File: config.mk
export PLATFORM = ihp-sg13g2
export DESIGN_NAME = vga_sync_gen
export DESIGN_NICKNAME = d
export VERILOG_FILES = /design/src/rtl/vga_timing_pkg.sv /design/src/rtl/vga_axis_counter.sv /design/src/rtl/vga_sync_gen.sv
export SDC_FILE = /design/constraint.sdc
export NUM_CORES = 1
export LEC_CHECK = 0
export ABC_AREA = 0
export BUFFER_PORTS_ARGS = -buffer_cell sg13g2_buf_2
export CELL_PAD_IN_SITES_DETAIL_PLACEMENT = 1
export CELL_PAD_IN_SITES_GLOBAL_PLACEMENT = 2
export CORE_MARGIN = 20
export CORE_UTILIZATION = 37
export CTS_CLUSTER_DIAMETER = 100
export CTS_CLUSTER_SIZE = 5
export DETAILED_ROUTE_END_ITERATION = 10
export PLACE_DENSITY = 0.79
export SYNTH_ARGS = -nofsm -noshare
export SYNTH_HDL_FRONTEND = slang
export SYNTH_SLANG_ARGS = --single-unit
File: constraint.sdc
create_clock -name clk -period 1.9 [get_ports clk]
set_clock_uncertainty 0.1 [all_clocks]
set_input_delay 0.19 -clock clk [delete_from_list [all_inputs] [get_ports clk]]
set_output_delay 0.19 -clock clk [all_outputs]
set_load 0.02 [all_outputs]
File: src/rtl/vga_timing_pkg.sv
// 640x480@60 Hz raster constants shared by the VGA timing generator.
// Coordinates are 10 bits wide, enough for the 800x525 total raster.
package vga_timing_pkg;

    localparam int COORD_W = 10;

    localparam int H_VISIBLE_640 = 640;
    localparam int H_FRONT_640   = 16;
    localparam int H_SYNC_640    = 96;
    localparam int H_BACK_640    = 48;
    localparam int H_TOTAL_640   = H_VISIBLE_640 + H_FRONT_640
                                 + H_SYNC_640 + H_BACK_640;

    localparam int V_VISIBLE_480 = 480;
    localparam int V_FRONT_480   = 10;
    localparam int V_SYNC_480    = 2;
    localparam int V_BACK_480    = 33;
    localparam int V_TOTAL_480   = V_VISIBLE_480 + V_FRONT_480
                                 + V_SYNC_480 + V_BACK_480;

endpackage

File: src/rtl/vga_axis_counter.sv
// Wrapping raster axis counter; resets to its last value so the first
// increment lands on zero. wrap is combinational to chain the next axis.
module vga_axis_counter
    import vga_timing_pkg::*;
#(
    parameter int TOTAL = H_TOTAL_640
) (
    input  logic               clk,
    input  logic               rst_n,
    input  logic               ena,
    input  logic               inc,
    output logic [COORD_W-1:0] count,
    output logic               wrap
);

    localparam logic [COORD_W-1:0] LAST = COORD_W'(TOTAL - 1);

    assign wrap = ena && inc && (count == LAST);

    always_ff @(posedge clk or negedge rst_n) begin
        if (!rst_n) begin
            count <= LAST;
        end else if (ena && inc) begin
            count <= wrap ? '0 : count + COORD_W'(1);
        end
    end

endmodule

File: src/rtl/vga_sync_gen.sv
// Free-running VGA timing generator: pixel divider, x/y counters,
// registered decode, sync delay line and frame counter.
module vga_sync_gen
    import vga_timing_pkg::*;
#(
    parameter int H_VISIBLE = H_VISIBLE_640,
    parameter int H_FRONT   = H_FRONT_640,
    parameter int H_SYNC    = H_SYNC_640,
    parameter int H_BACK    = H_BACK_640,
    parameter int V_VISIBLE = V_VISIBLE_480,
    parameter int V_FRONT   = V_FRONT_480,
    parameter int V_SYNC    = V_SYNC_480,
    parameter int V_BACK    = V_BACK_480,
    parameter int CLK_DIV   = 1,
    parameter int SYNC_DLY  = 2
) (
    input  logic               clk,
    input  logic               rst_n,
    input  logic               ena,
    output logic [COORD_W-1:0] xcoor,
    output logic [COORD_W-1:0] ycoor,
    output logic               video_active,
    output logic               hsync,
    output logic               vsync,
    output logic               pix_tick,
    output logic               line_start,
    output logic               frame_start,
    output logic [7:0]         frame_count
);

    localparam int H_TOTAL = H_VISIBLE + H_FRONT + H_SYNC + H_BACK;
    localparam int V_TOTAL = V_VISIBLE + V_FRONT + V_SYNC + V_BACK;
    localparam int DIV_W   = (CLK_DIV > 1) ? $clog2(CLK_DIV) : 1;

    localparam logic [DIV_W-1:0]   DIV_LAST = DIV_W'(CLK_DIV - 1);
    localparam logic [COORD_W-1:0] H_VIS    = COORD_W'(H_VISIBLE);
    localparam logic [COORD_W-1:0] V_VIS    = COORD_W'(V_VISIBLE);
    localparam logic [COORD_W-1:0] HS_BEG   = COORD_W'(H_VISIBLE + H_FRONT);
    localparam logic [COORD_W-1:0] HS_END   = COORD_W'(H_VISIBLE + H_FRONT + H_SYNC);
    localparam logic [COORD_W-1:0] VS_BEG   = COORD_W'(V_VISIBLE + V_FRONT);
    localparam logic [COORD_W-1:0] VS_END   = COORD_W'(V_VISIBLE + V_FRONT + V_SYNC);

    logic [DIV_W-1:0]   div;
    logic               h_wrap;
    logic               v_wrap;
    logic               adv;
    logic [COORD_W-1:0] x_nx;
    logic [COORD_W-1:0] y_nx;
    logic               hs_raw;
    logic               vs_raw;

    // A tick swallowed by ena=0 is replayed on resume by rewinding the divider.
    always_ff @(posedge clk or negedge rst_n) begin
        if (!rst_n) begin
            div      <= '0;
            pix_tick <= 1'b0;
        end else if (ena) begin
            pix_tick <= (div == '0);
            div      <= (div == DIV_LAST) ? '0 : div + DIV_W'(1);
        end else begin
            pix_tick <= 1'b0;
            if (pix_tick) div <= '0;
        end
    end

    vga_axis_counter #(.TOTAL(H_TOTAL)) u_h_cnt (
        .clk   (clk),
        .rst_n (rst_n),
        .ena   (ena),
        .inc   (pix_tick),
        .count (xcoor),
        .wrap  (h_wrap)
    );

    vga_axis_counter #(.TOTAL(V_TOTAL)) u_v_cnt (
        .clk   (clk),
        .rst_n (rst_n),
        .ena   (ena),
        .inc   (h_wrap),
        .count (ycoor),
        .wrap  (v_wrap)
    );

    assign adv  = ena && pix_tick;
    assign x_nx = h_wrap ? '0 : (adv ? xcoor + COORD_W'(1) : xcoor);
    assign y_nx = v_wrap ? '0 : (h_wrap ? ycoor + COORD_W'(1) : ycoor);

    always_ff @(posedge clk or negedge rst_n) begin
        if (!rst_n) begin
            video_active <= 1'b0;
            line_start   <= 1'b0;
            frame_start  <= 1'b0;
            hs_raw       <= 1'b1;
            vs_raw       <= 1'b1;
            frame_count  <= '0;
        end else if (ena) begin
            video_active <= (x_nx < H_VIS) && (y_nx < V_VIS);
            line_start   <= (x_nx == '0);
            frame_start  <= (x_nx == '0) && (y_nx == '0);
            hs_raw       <= !((x_nx >= HS_BEG) && (x_nx < HS_END));
            vs_raw       <= !((y_nx >= VS_BEG) && (y_nx < VS_END));
            if (v_wrap) frame_count <= frame_count + 8'd1;
        end
    end

    generate
        if (SYNC_DLY == 0) begin : g_no_dly
            assign hsync = hs_raw;
            assign vsync = vs_raw;
        end else begin : g_dly
            logic [SYNC_DLY-1:0] hs_pipe;
            logic [SYNC_DLY-1:0] vs_pipe;

            always_ff @(posedge clk or negedge rst_n) begin
                if (!rst_n) begin
                    hs_pipe <= '1;
                    vs_pipe <= '1;
                end else if (ena) begin
                    hs_pipe <= (hs_pipe << 1) | SYNC_DLY'(hs_raw);
                    vs_pipe <= (vs_pipe << 1) | SYNC_DLY'(vs_raw);
                end
            end

            assign hsync = hs_pipe[SYNC_DLY-1];
            assign vsync = vs_pipe[SYNC_DLY-1];
        end
    endgenerate

endmodule
# Word level (Yosys, flattened, before mapping)
# Index checks and enable logic that the tools add are counted.
[totals] ff_bits=39 out_inout_bits=34
[classes] addsub=4 n_lt_le_gt_ge=6 n_eq_ne=2 n_mux=10 bitwise_logic=3 reduce_logical=14
[ops] cell="2-to-1 mux 10 bit" n=6
[ops] cell="adder 10 x 1 -> 10 bit, second input constant" n=2
[ops] cell="equality test 10 bit, second input constant" n=2
[ops] cell="logical NOT 10 bit" n=2
[ops] cell="< comparator 10 bit, second input constant" n=2
[ops] cell="< comparator 10 x 9 -> 1 bit, second input constant" n=2
[ops] cell="greater-or-equal comparator 10 bit, second input constant" n=1
[ops] cell="greater-or-equal comparator 10 x 9 -> 1 bit, second input constant" n=1
[ops] cell="adder 8 x 1 -> 8 bit, second input constant" n=1
[ops] cell="logical AND 1 bit" n=8
[ops] cell="2-to-1 mux 1 bit" n=4
[ops] cell="OR 2 x 1 -> 2 bit" n=2
[ops] cell="logical NOT 1 bit" n=2
[ops] cell="AND reduction 2 bit" n=1
[ops] cell="nonzero test 2 bit" n=1
[ops] cell="adder 1 bit, second input constant" n=1
[ops] cell="NOT 1 bit" n=1

# Depth between registers and ports, before layout
# Gate-level depths: netlist of the first run.
[depth] ltp_word=8 ltp_mapped=8 depth_no_buf=7

# Hierarchy
# A second synthesis of the first run with hierarchy kept.
[unflattened] hier_cells=194 hier_area_um2=3485.5
[modules_own_cells] mod="vga_sync_gen" instances=1 cells_each=99 area_each_um2=1745.5 seq_area_each_um2=881.8
[modules_own_cells] mod="vga_axis_counter at u_h_cnt" instances=1 cells_each=50 area_each_um2=890.9 seq_area_each_um2=489.9
[modules_own_cells] mod="vga_axis_counter at u_v_cnt" instances=1 cells_each=45 area_each_um2=849.1 seq_area_each_um2=489.9

# Worst setup path after synthesis of the first run
# Ideal clock, no wire load.
[synth_path] path_kind="register to register" startpoint="register u_v_cnt.count[6]" endpoint="register frame_count[7]" setup_ps=124 t_arrival_ps=1291 t_required_ps=1676 slack_ps=384 stages_incl_launch_ff=7 path_cell_list="dfrbpq_1 -> nor4_1 -> nand4_1 -> nor4_2 -> and4_1 -> nand3_1 -> xnor2_1"
[synth_via] elab_chain_len=3
[synth_lines] element="start: declaration" line_no="vga_axis_counter.sv:12" text="output logic [COORD_W-1:0] count,"
[synth_lines] element="start signal: assignment" line_no="vga_axis_counter.sv:24" text="count <= wrap ? '0 : count + COORD_W'(1);"
[synth_lines] element="equality test 10 bit" line_no="vga_axis_counter.sv:18" text="assign wrap = ena && inc && (count == LAST);"
[synth_lines] element="logical AND 1 bit" line_no="vga_axis_counter.sv:18"
[synth_lines] element="AND reduction 2 bit (no line)"
[synth_lines] element="end signal: assignment" line_no="vga_sync_gen.sv:102" text="if (v_wrap) frame_count <= frame_count + 8'd1;"
[synth_lines] element="end: declaration" line_no="vga_sync_gen.sv:28" text="output logic [7:0] frame_count"
# Every way passes these cells.
# A chain may end at the register's enable or synchronous reset.

# Worst setup path in the final report of the first run
[layout_path] startpoint="input ena" endpoint="register frame_count[7]"
[layout_via] elab_chain_len=5
[layout_lines] element="start: declaration" line_no="vga_sync_gen.sv:19" text="input logic ena,"
[layout_lines] element="logical AND 1 bit (4 in a row)" line_no="vga_axis_counter.sv:18"
[layout_lines] element="AND reduction 2 bit (no line) (*)"
# Mark *: on every way between the ends. The rest lies on a longest branch, timed or not.

==> results of run 1 <==
## sequential cells by signal (all words and copies together), names as in the netlist
name           flops
frame_start        1
frame_count        8
pix_tick           1
vs_raw             1
g_dly.hs_pipe      2
hs_raw             1
video_active       1
g_dly.vs_pipe      2
u_h_cnt.count     10
line_start         1
u_v_cnt.count     10
## cell usage in the layout (no fill, tap or decap), types with 8 or more instances in the layout
cell type / instances
buf_1: 9
buf_4: 9
o21ai_1: 16
nand3_1: 9
buf_2: 37
dfrbpq_1: 38
inv_1: 20
xnor2_1: 13
nand2_1: 25
nor2_1: 17
a21oi_1: 8
## layer usage
layer	GRT usage, %	vias up	part of all wire, %
Metal1	-	842	-
Metal2	13.6	771	53
Metal3	8.77	8	46
Metal4	0	0	0.82
Metal5	0	-	0
## timing repair
| item | in CTS | in global routing |
|---|---|---|
| setup buffers | 0 | 0 |
| setup endpoints to repair | 0 | 0 |
| hold buffers | 1 | 0 |
| hold endpoints to repair | 1 | 0 |
## kinds of logic after synthesis
group                  Yosys count
AO/OA/AOI/OAI                   30
XOR/XNOR                        18
buffers and inverters           23
flip-flops                      38
multiplexers                     6
AND/OR/NAND/NOR                 90
## Yosys cell counts
cell | count | area, µm²
nand2_1 | 25 | 181
nand2b_1 | 1 | 9.07
nand4_1 | 6 | 65.3
nor2_2 | 1 | 10.9
o21ai_1 | 16 | 145
buf_2 | 1 | 9.07
nand2_2 | 1 | 10.9
a21o_1 | 3 | 38.1
nor4_2 | 3 | 65.3
or3_1 | 2 | 25.4
xnor2_1 | 13 | 189
buf_4 | 2 | 29.0
and4_1 | 4 | 58.1
or4_1 | 3 | 43.5
dfrbpq_1 | 38 | 1860
nor3_1 | 6 | 54.4
nand3_1 | 9 | 81.6
inv_1 | 18 | 98.0
nor2_1 | 17 | 123
a22oi_1 | 1 | 10.8
xor2_1 | 5 | 72.6
or2_1 | 4 | 36.3
a221oi_1 | 2 | 29.0
mux2_1 | 6 | 109
nor4_1 | 4 | 43.5
a21oi_1 | 8 | 72.6
and2_1 | 3 | 27.2
nor2b_1 | 1 | 9.07
buf_1 | 2 | 14.5
## path summary, 6_finish.rpt
kind                                         startpoint                            to  slack [ns]
min                                               rst_n    frame_count[4]$_DFFE_PN0P_        0.09
max in group asynchronous                         rst_n  u_v_cnt.count[0]$_DFFE_PN0P_        1.16
min reg2reg                  frame_count[7]$_DFFE_PN0P_    frame_count[7]$_DFFE_PN0P_        0.18
max                                                 ena    frame_count[7]$_DFFE_PN0P_        0.20
max reg2reg                u_v_cnt.count[5]$_DFFE_PN0P_    frame_count[7]$_DFFE_PN0P_        0.23
min in group clk             frame_count[7]$_DFFE_PN0P_    frame_count[7]$_DFFE_PN0P_        0.18
## metrics by stage
stage | hold slack [ns] | power (µW) | worst slack, ns
2_1_floorplan | 0.122 | 1510 | 0.384
3_3_place_gp | 0.172 | 1640 | 0.251
3_5_place_dp | 0.175 | 1650 | 0.233
4_1_cts | 0.0844 | 2010 | 0.181
5_1_grt | 0.0736 | 2080 | 0.0933
6_report | 0.0892 | 1980 | 0.195
## worst reg2reg max path, stage delays in order, from the launching register on
cell and delay, ns:
dfrbpq_1 0.23, nor4_1 0.29, nand4_1 0.23, nor4_2 0.24, and4_1 0.25, nand3_1 0.11, xnor2_1 0.11
## area by class of cell
class | instances | area share, %
sequential | 38 | 46.2
multi-input combinational | 144 | 37.5
timing repair buffer | 47 | 10.4
clock buffer | 9 | 3.24
inverter | 18 | 2.43
clock inverter | 2 | 0.270
## power by group through the flow
stage	Clock, µW	Combinational (µW)	Sequential, µW
detailed placement	0	323	1320
global placement	0	321	1320
finish	357	319	1310
CTS	370	325	1310
global route	400	359	1320
floorplan	0	196	1320
==> metrics.md, run 1 <==
| Metric | Value |
|---|---|
| Seq pwr share | `65.9%` |
| Sw Share | `22.5%` |
| Router iterations before antenna repair | `4` |
| Worst Path Arrival | `1.71 ns` |
| CTS root buf | `buf_4` |
| Worst setup EP type | `flop` |
| First-pass GRT wire length | `11,500 µm` |
| Boundary Pins | `37` |
| Remaining antenna violation count | `0` |
| Row count | `25` |
| Cell Area, Placed | `3870 µm²` |
| Via count | `1,621` |
| Worst Reg-to-Reg Cells | `6` |
| Clk slew on worst S/H paths | `0.04 ns` |
| Period utilization | `89.7%` |
| CP max FO | `7` |
| Cell count after synthesis | `205` |
| Die ar. | `18,900 µm²` |
| Combinational share of power | `16.1%` |
| Critical path's slowest cell | `dlygate4sd3_1` |
| Slew HR | `87.6%` |
| Largest stage delay, worst path | `0.34 ns` |
| Clk buf depth | `2` |
| Chip width | `138 µm` |
| Antenna violations before repair | `0` |
| Max_cap viols | `0` |
| Max Clk Rate | `587 MHz` |
| Via-to-Cell Ratio | `6.28` |
| Slew Viols, Final | `0` |
| Fin util | `44.0%` |
| HP Class | `in2async` |
| Simple-gate share of the synthesized area | `24.0%` |
| Pins over their fanout limit | `0` |
| Syn Area/Cell | `17.2 µm²` |
| Post-synthesis mux area share | `3.09%` |
| Filler-free cell count of the finished design | `258` |
| Critical path class | `in2reg` |
| Total track usage | `5.45%` |
| Final-report hold violation count | `0` |
| Yosys Warn Count | `1` |
| Hpwl dp | `5460 µm` |
| Netlist cell types | `29` |
| Largest family of logic cells by synthesized area | `simple AND/OR/NAND/NOR gates` |
| Metal3 Wirelength | `3270 µm` |
| Insertion delay to the later sink of the worst-skew pair | `0.23 ns` |
| Fill cell count | `648` |
| Mapped Area | `3520 µm²` |
| Clock group share of total power | `18.0%` |
| WP data required | `1.91 ns` |
| CTS resizes | `0` |
| Placed insts | `246` |
| Unrepaired setup endpoints after global routing | `no` |
| Vias in the first global route | `1,758` |
| TNS Setup | `0 ns` |
| Num CTS Buffers | `9` |
| I/O Buffers | `36` |
| Layout area overhead | `14.4%` |
| CP Depth | `8` |
| Num Clock Sinks | `38` |
| Compound-Gate Fraction of Synth Area | `8.39%` |
| Critical path, cell by cell | `dlygate4sd3_1, buf_2, nand2_1, or2_1, nor4_2, and4_1, nand3_1, xnor2_1` |
| Die Ht | `138 µm` |
| Grt ovf | `0` |
| Final nets | `261` |
| Tap Count | `0` |
| Minimum clock period | `1.70 ns` |
| Run status | `finished clean` |
| Syn_nets | `208` |
| Startpoint Class | `input pin` |
| Xor and xnor area share after synthesis | `7.42%` |
| DRC errors left | `0` |
| # diodes | `0` |
| Metal2 wire length | `3720 µm` |
| Lkg Pwr | `0.315 µW` |
| VDD IR max | `4260 µV` |
| Seq cells post-synth | `38` |
| Worst-margin pin slew | `0.311 ns` |
| Count of final setup violators | `0` |
| Initial core utilization | `38.5%` |
| Pin count of the biggest net entering global routing | `9` |
| Buf/Inv on CP | `2` |
| Wire per inst | `27.3 µm` |
| CTS H-tree depth | `3` |
| Layout cell share with drive strength beyond 1 | `19.8%` |
| Storage cell area | `1860 µm²` |
| Multi-input combinational cell area | `1510 µm²` |
| Detailed Route Iter0 Violations | `80` |
| Pint | `1540 µW` |
| Sequential fraction of the synthesis area | `52.8%` |
| Delay-heaviest family, CP | `simple AND/OR/NAND/NOR gates` |
| P per Cell Area | `492 nW/µm²` |
| DR WL Metal4 | `58 µm` |
| Fin area | `4030 µm²` |
| Core area | `9160 µm²` |
| Routed wire length | `7040 µm` |
| CTS tree | `done` |
| NetSw | `446 µW` |
| RePlAce Congestion | `0.493` |
No activity file was read; power rests on OpenSTA's default activity.
==> run 2, diff against run 1 <==
==> constraint.sdc (replaced) <==
create_clock -name clk -period 1.6 [get_ports clk]
set_clock_uncertainty 0.1 [all_clocks]
set_input_delay 0.16 -clock clk [delete_from_list [all_inputs] [get_ports clk]]
set_output_delay 0.16 -clock clk [all_outputs]
set_load 0.02 [all_outputs]
==> run 2 against run 1 <==
Sequential power rose by 17%. Die area did not move. Combinational power rose by 36%. Highest routed layer unchanged. Utilization rose by 2.1 points. Sequential share of layout area fell by 2.0 points. Critical path depth fell by 1.
==> metrics.md, run 2 (same netlist as run 1, synthesis figures left out) <==
| Metric | Value |
|---|---|
| Run status | `finished clean` |
| Boundary Pins | `37` |
| Hold endpoint | `hs_raw$_DFFE_PN1P_` |
| CTS root buf | `buf_4` |
| Clk buf depth | `2` |
| Initial core utilization | `38.5%` |
| Hold Path Depth | `3` |
| Clk slew on worst S/H paths | `0.04 ns` |
| Metal2 wire length | `4060 µm` |
| Routed wire length | `7250 µm` |
| Final-report hold violation count | `0` |
| Die ar. | `18,900 µm²` |
| Worst-margin pin slew | `0.238 ns` |
| Core area | `9160 µm²` |
| DRC errors left | `0` |
| Reg2reg setup slack | `0.11 ns` |
| Minimum clock period | `1.49 ns` |
| Top flop regs | `u_h_cnt.count x10, u_v_cnt.count x10, frame_count x8` |
| Max_cap viols | `0` |
| TNS Setup | `0 ns` |
| Slew HR | `90.5%` |
| Wire per inst | `26.0 µm` |
| Num Clock Sinks | `38` |
| Insertion delay to the later sink of the worst-skew pair | `0.22 ns` |
| P per Cell Area | `565 nW/µm²` |
| Layout area overhead | `19.8%` |
| Hpwl dp | `5870 µm` |
| Metal3 Wirelength | `3120 µm` |
| Row count | `25` |
| Unrepaired setup endpoints after global routing | `no` |
| Die Ht | `138 µm` |
| Antenna violations before repair | `0` |
| Hold path startpoint | `ena` |
| Fin area | `4220 µm²` |
| I/O Buffers | `36` |
| Router iterations before antenna repair | `4` |
| Final nets | `282` |
| Worst Reg-to-Reg Cells | `7` |
| Vias in the first global route | `1,802` |
| Remaining antenna violation count | `0` |
| VDD IR max | `3620 µV` |
| WP data required | `1.59 ns` |
| Tap Count | `0` |
| Critical path class | `reg2reg` |
| Grt ovf | `0` |
| Count of final setup violators | `0` |
| Worst Path Arrival | `1.48 ns` |
| First-pass GRT wire length | `11,600 µm` |
| Period utilization | `92.9%` |
| Pins over their fanout limit | `0` |
| Via count | `1,630` |
| CP max FO | `7` |
| Worst setup EP type | `flop` |
| Cell Area, Placed | `4030 µm²` |
| CTS tree | `done` |
| Detailed Route Iter0 Violations | `49` |
| Via-to-Cell Ratio | `5.84` |
| Chip width | `138 µm` |
| Layout cell share with drive strength beyond 1 | `20.8%` |
| Lkg Pwr | `0.303 µW` |
| Reg-to-Reg End | `frame_start$_DFFE_PN0P_` |
| Post-CTS setup buffer count | `0` |
| Total track usage | `5.42%` |
| Pin count of the biggest net entering global routing | `9` |
| Slew Viols, Final | `0` |
| RePlAce Congestion | `0.497` |
| # diodes | `0` |
| HP Class | `in2reg` |
| Commonest non-fill, non-tap cells in the layout | `dfrbpq_1, buf_2, buf_1` |
| Startpoint Class | `flop` |
| DR WL Metal4 | `63 µm` |
| Reg-to-Reg Start | `u_h_cnt.count[9]$_DFFE_PN1P_` |
| Max Clk Rate | `673 MHz` |
| CTS H-tree depth | `3` |
| Num CTS Buffers | `9` |
run 2: area by class of cell:
class	count	area [µm²]
Sequential cell	38	1860
Clock inverter	2	10.9
Multi-Input combinational cell	144	1540
Fill cell	642	4940
Inverter	18	98.0
Timing Repair Buffer	68	577
Clock buffer	9	131
run 2: report_power, final:
part           total (µW)  switching [µW]  internal [µW]
sequential           1530            69.9           1460
combinational         434             261            173
clock                 419             209            210
total                2380             539           1840
run 2: how the worst max path moves through the flow:
stage,from,end,slack [ns],cells past startpoint
2_1_floorplan,u_v_cnt.count[6]$_DFFE_PN0P_,frame_count[7]$_DFFE_PN0P_,0.08,6
3_3_place_gp,u_h_cnt.count[9]$_DFFE_PN1P_,frame_start$_DFFE_PN0P_,0.06,7
3_5_place_dp,u_h_cnt.count[9]$_DFFE_PN1P_,frame_start$_DFFE_PN0P_,0.05,7
4_1_cts,u_h_cnt.count[9]$_DFFE_PN1P_,frame_start$_DFFE_PN0P_,0.04,7
5_1_grt,u_h_cnt.count[9]$_DFFE_PN1P_,frame_start$_DFFE_PN0P_,0.01,7
6_report,u_h_cnt.count[9]$_DFFE_PN1P_,frame_start$_DFFE_PN0P_,0.11,7
run 2: what timing repair did:
action | CTS | global route
setup endpoints to repair | 0 | 5
hold endpoints to repair | 1 | 0
hold buffers | 1 | 0
gates resized for setup | 0 | 6
run 2: critical path, stage by stage, from the launching register on:
cell,delay (ns)
dfrbpq_1,0.22
nor4_2,0.17
and2_2,0.18
buf_1,0.13
nand3_1,0.10
a221oi_1,0.20
nand4_1,0.15
o21ai_1,0.10
run 2: stage by stage:
| stage | hold slack [ns] | power, µW | setup WS, ns | utilization, % | instances |
|---|---|---|---|---|---|
| after floorplan | 0.0922 | 1800 | 0.0843 | - | 205 |
| after global placement | 0.171 | 1970 | 0.0602 | 44.0 | 267 |
| after detailed placement | 0.186 | 1980 | 0.0507 | 44.0 | 267 |
| after CTS | 0.0507 | 2410 | 0.0350 | 45.7 | 279 |
| after global routing | 0.0580 | 2500 | 0.0128 | 46.1 | 279 |
| final | 0.0645 | 2380 | 0.114 | 46.1 | 279 |
run 2: layer usage:
| layer | GRT usage [%] | part of all wire, % | vias to the layer above |
|---|---|---|---|
| Metal1 | - | - | 882 |
| Metal2 | 14.2 | 56 | 738 |
| Metal3 | 8.23 | 43 | 10 |
| Metal4 | 0 | 0.87 | 0 |
| Metal5 | 0 | 0 | - |
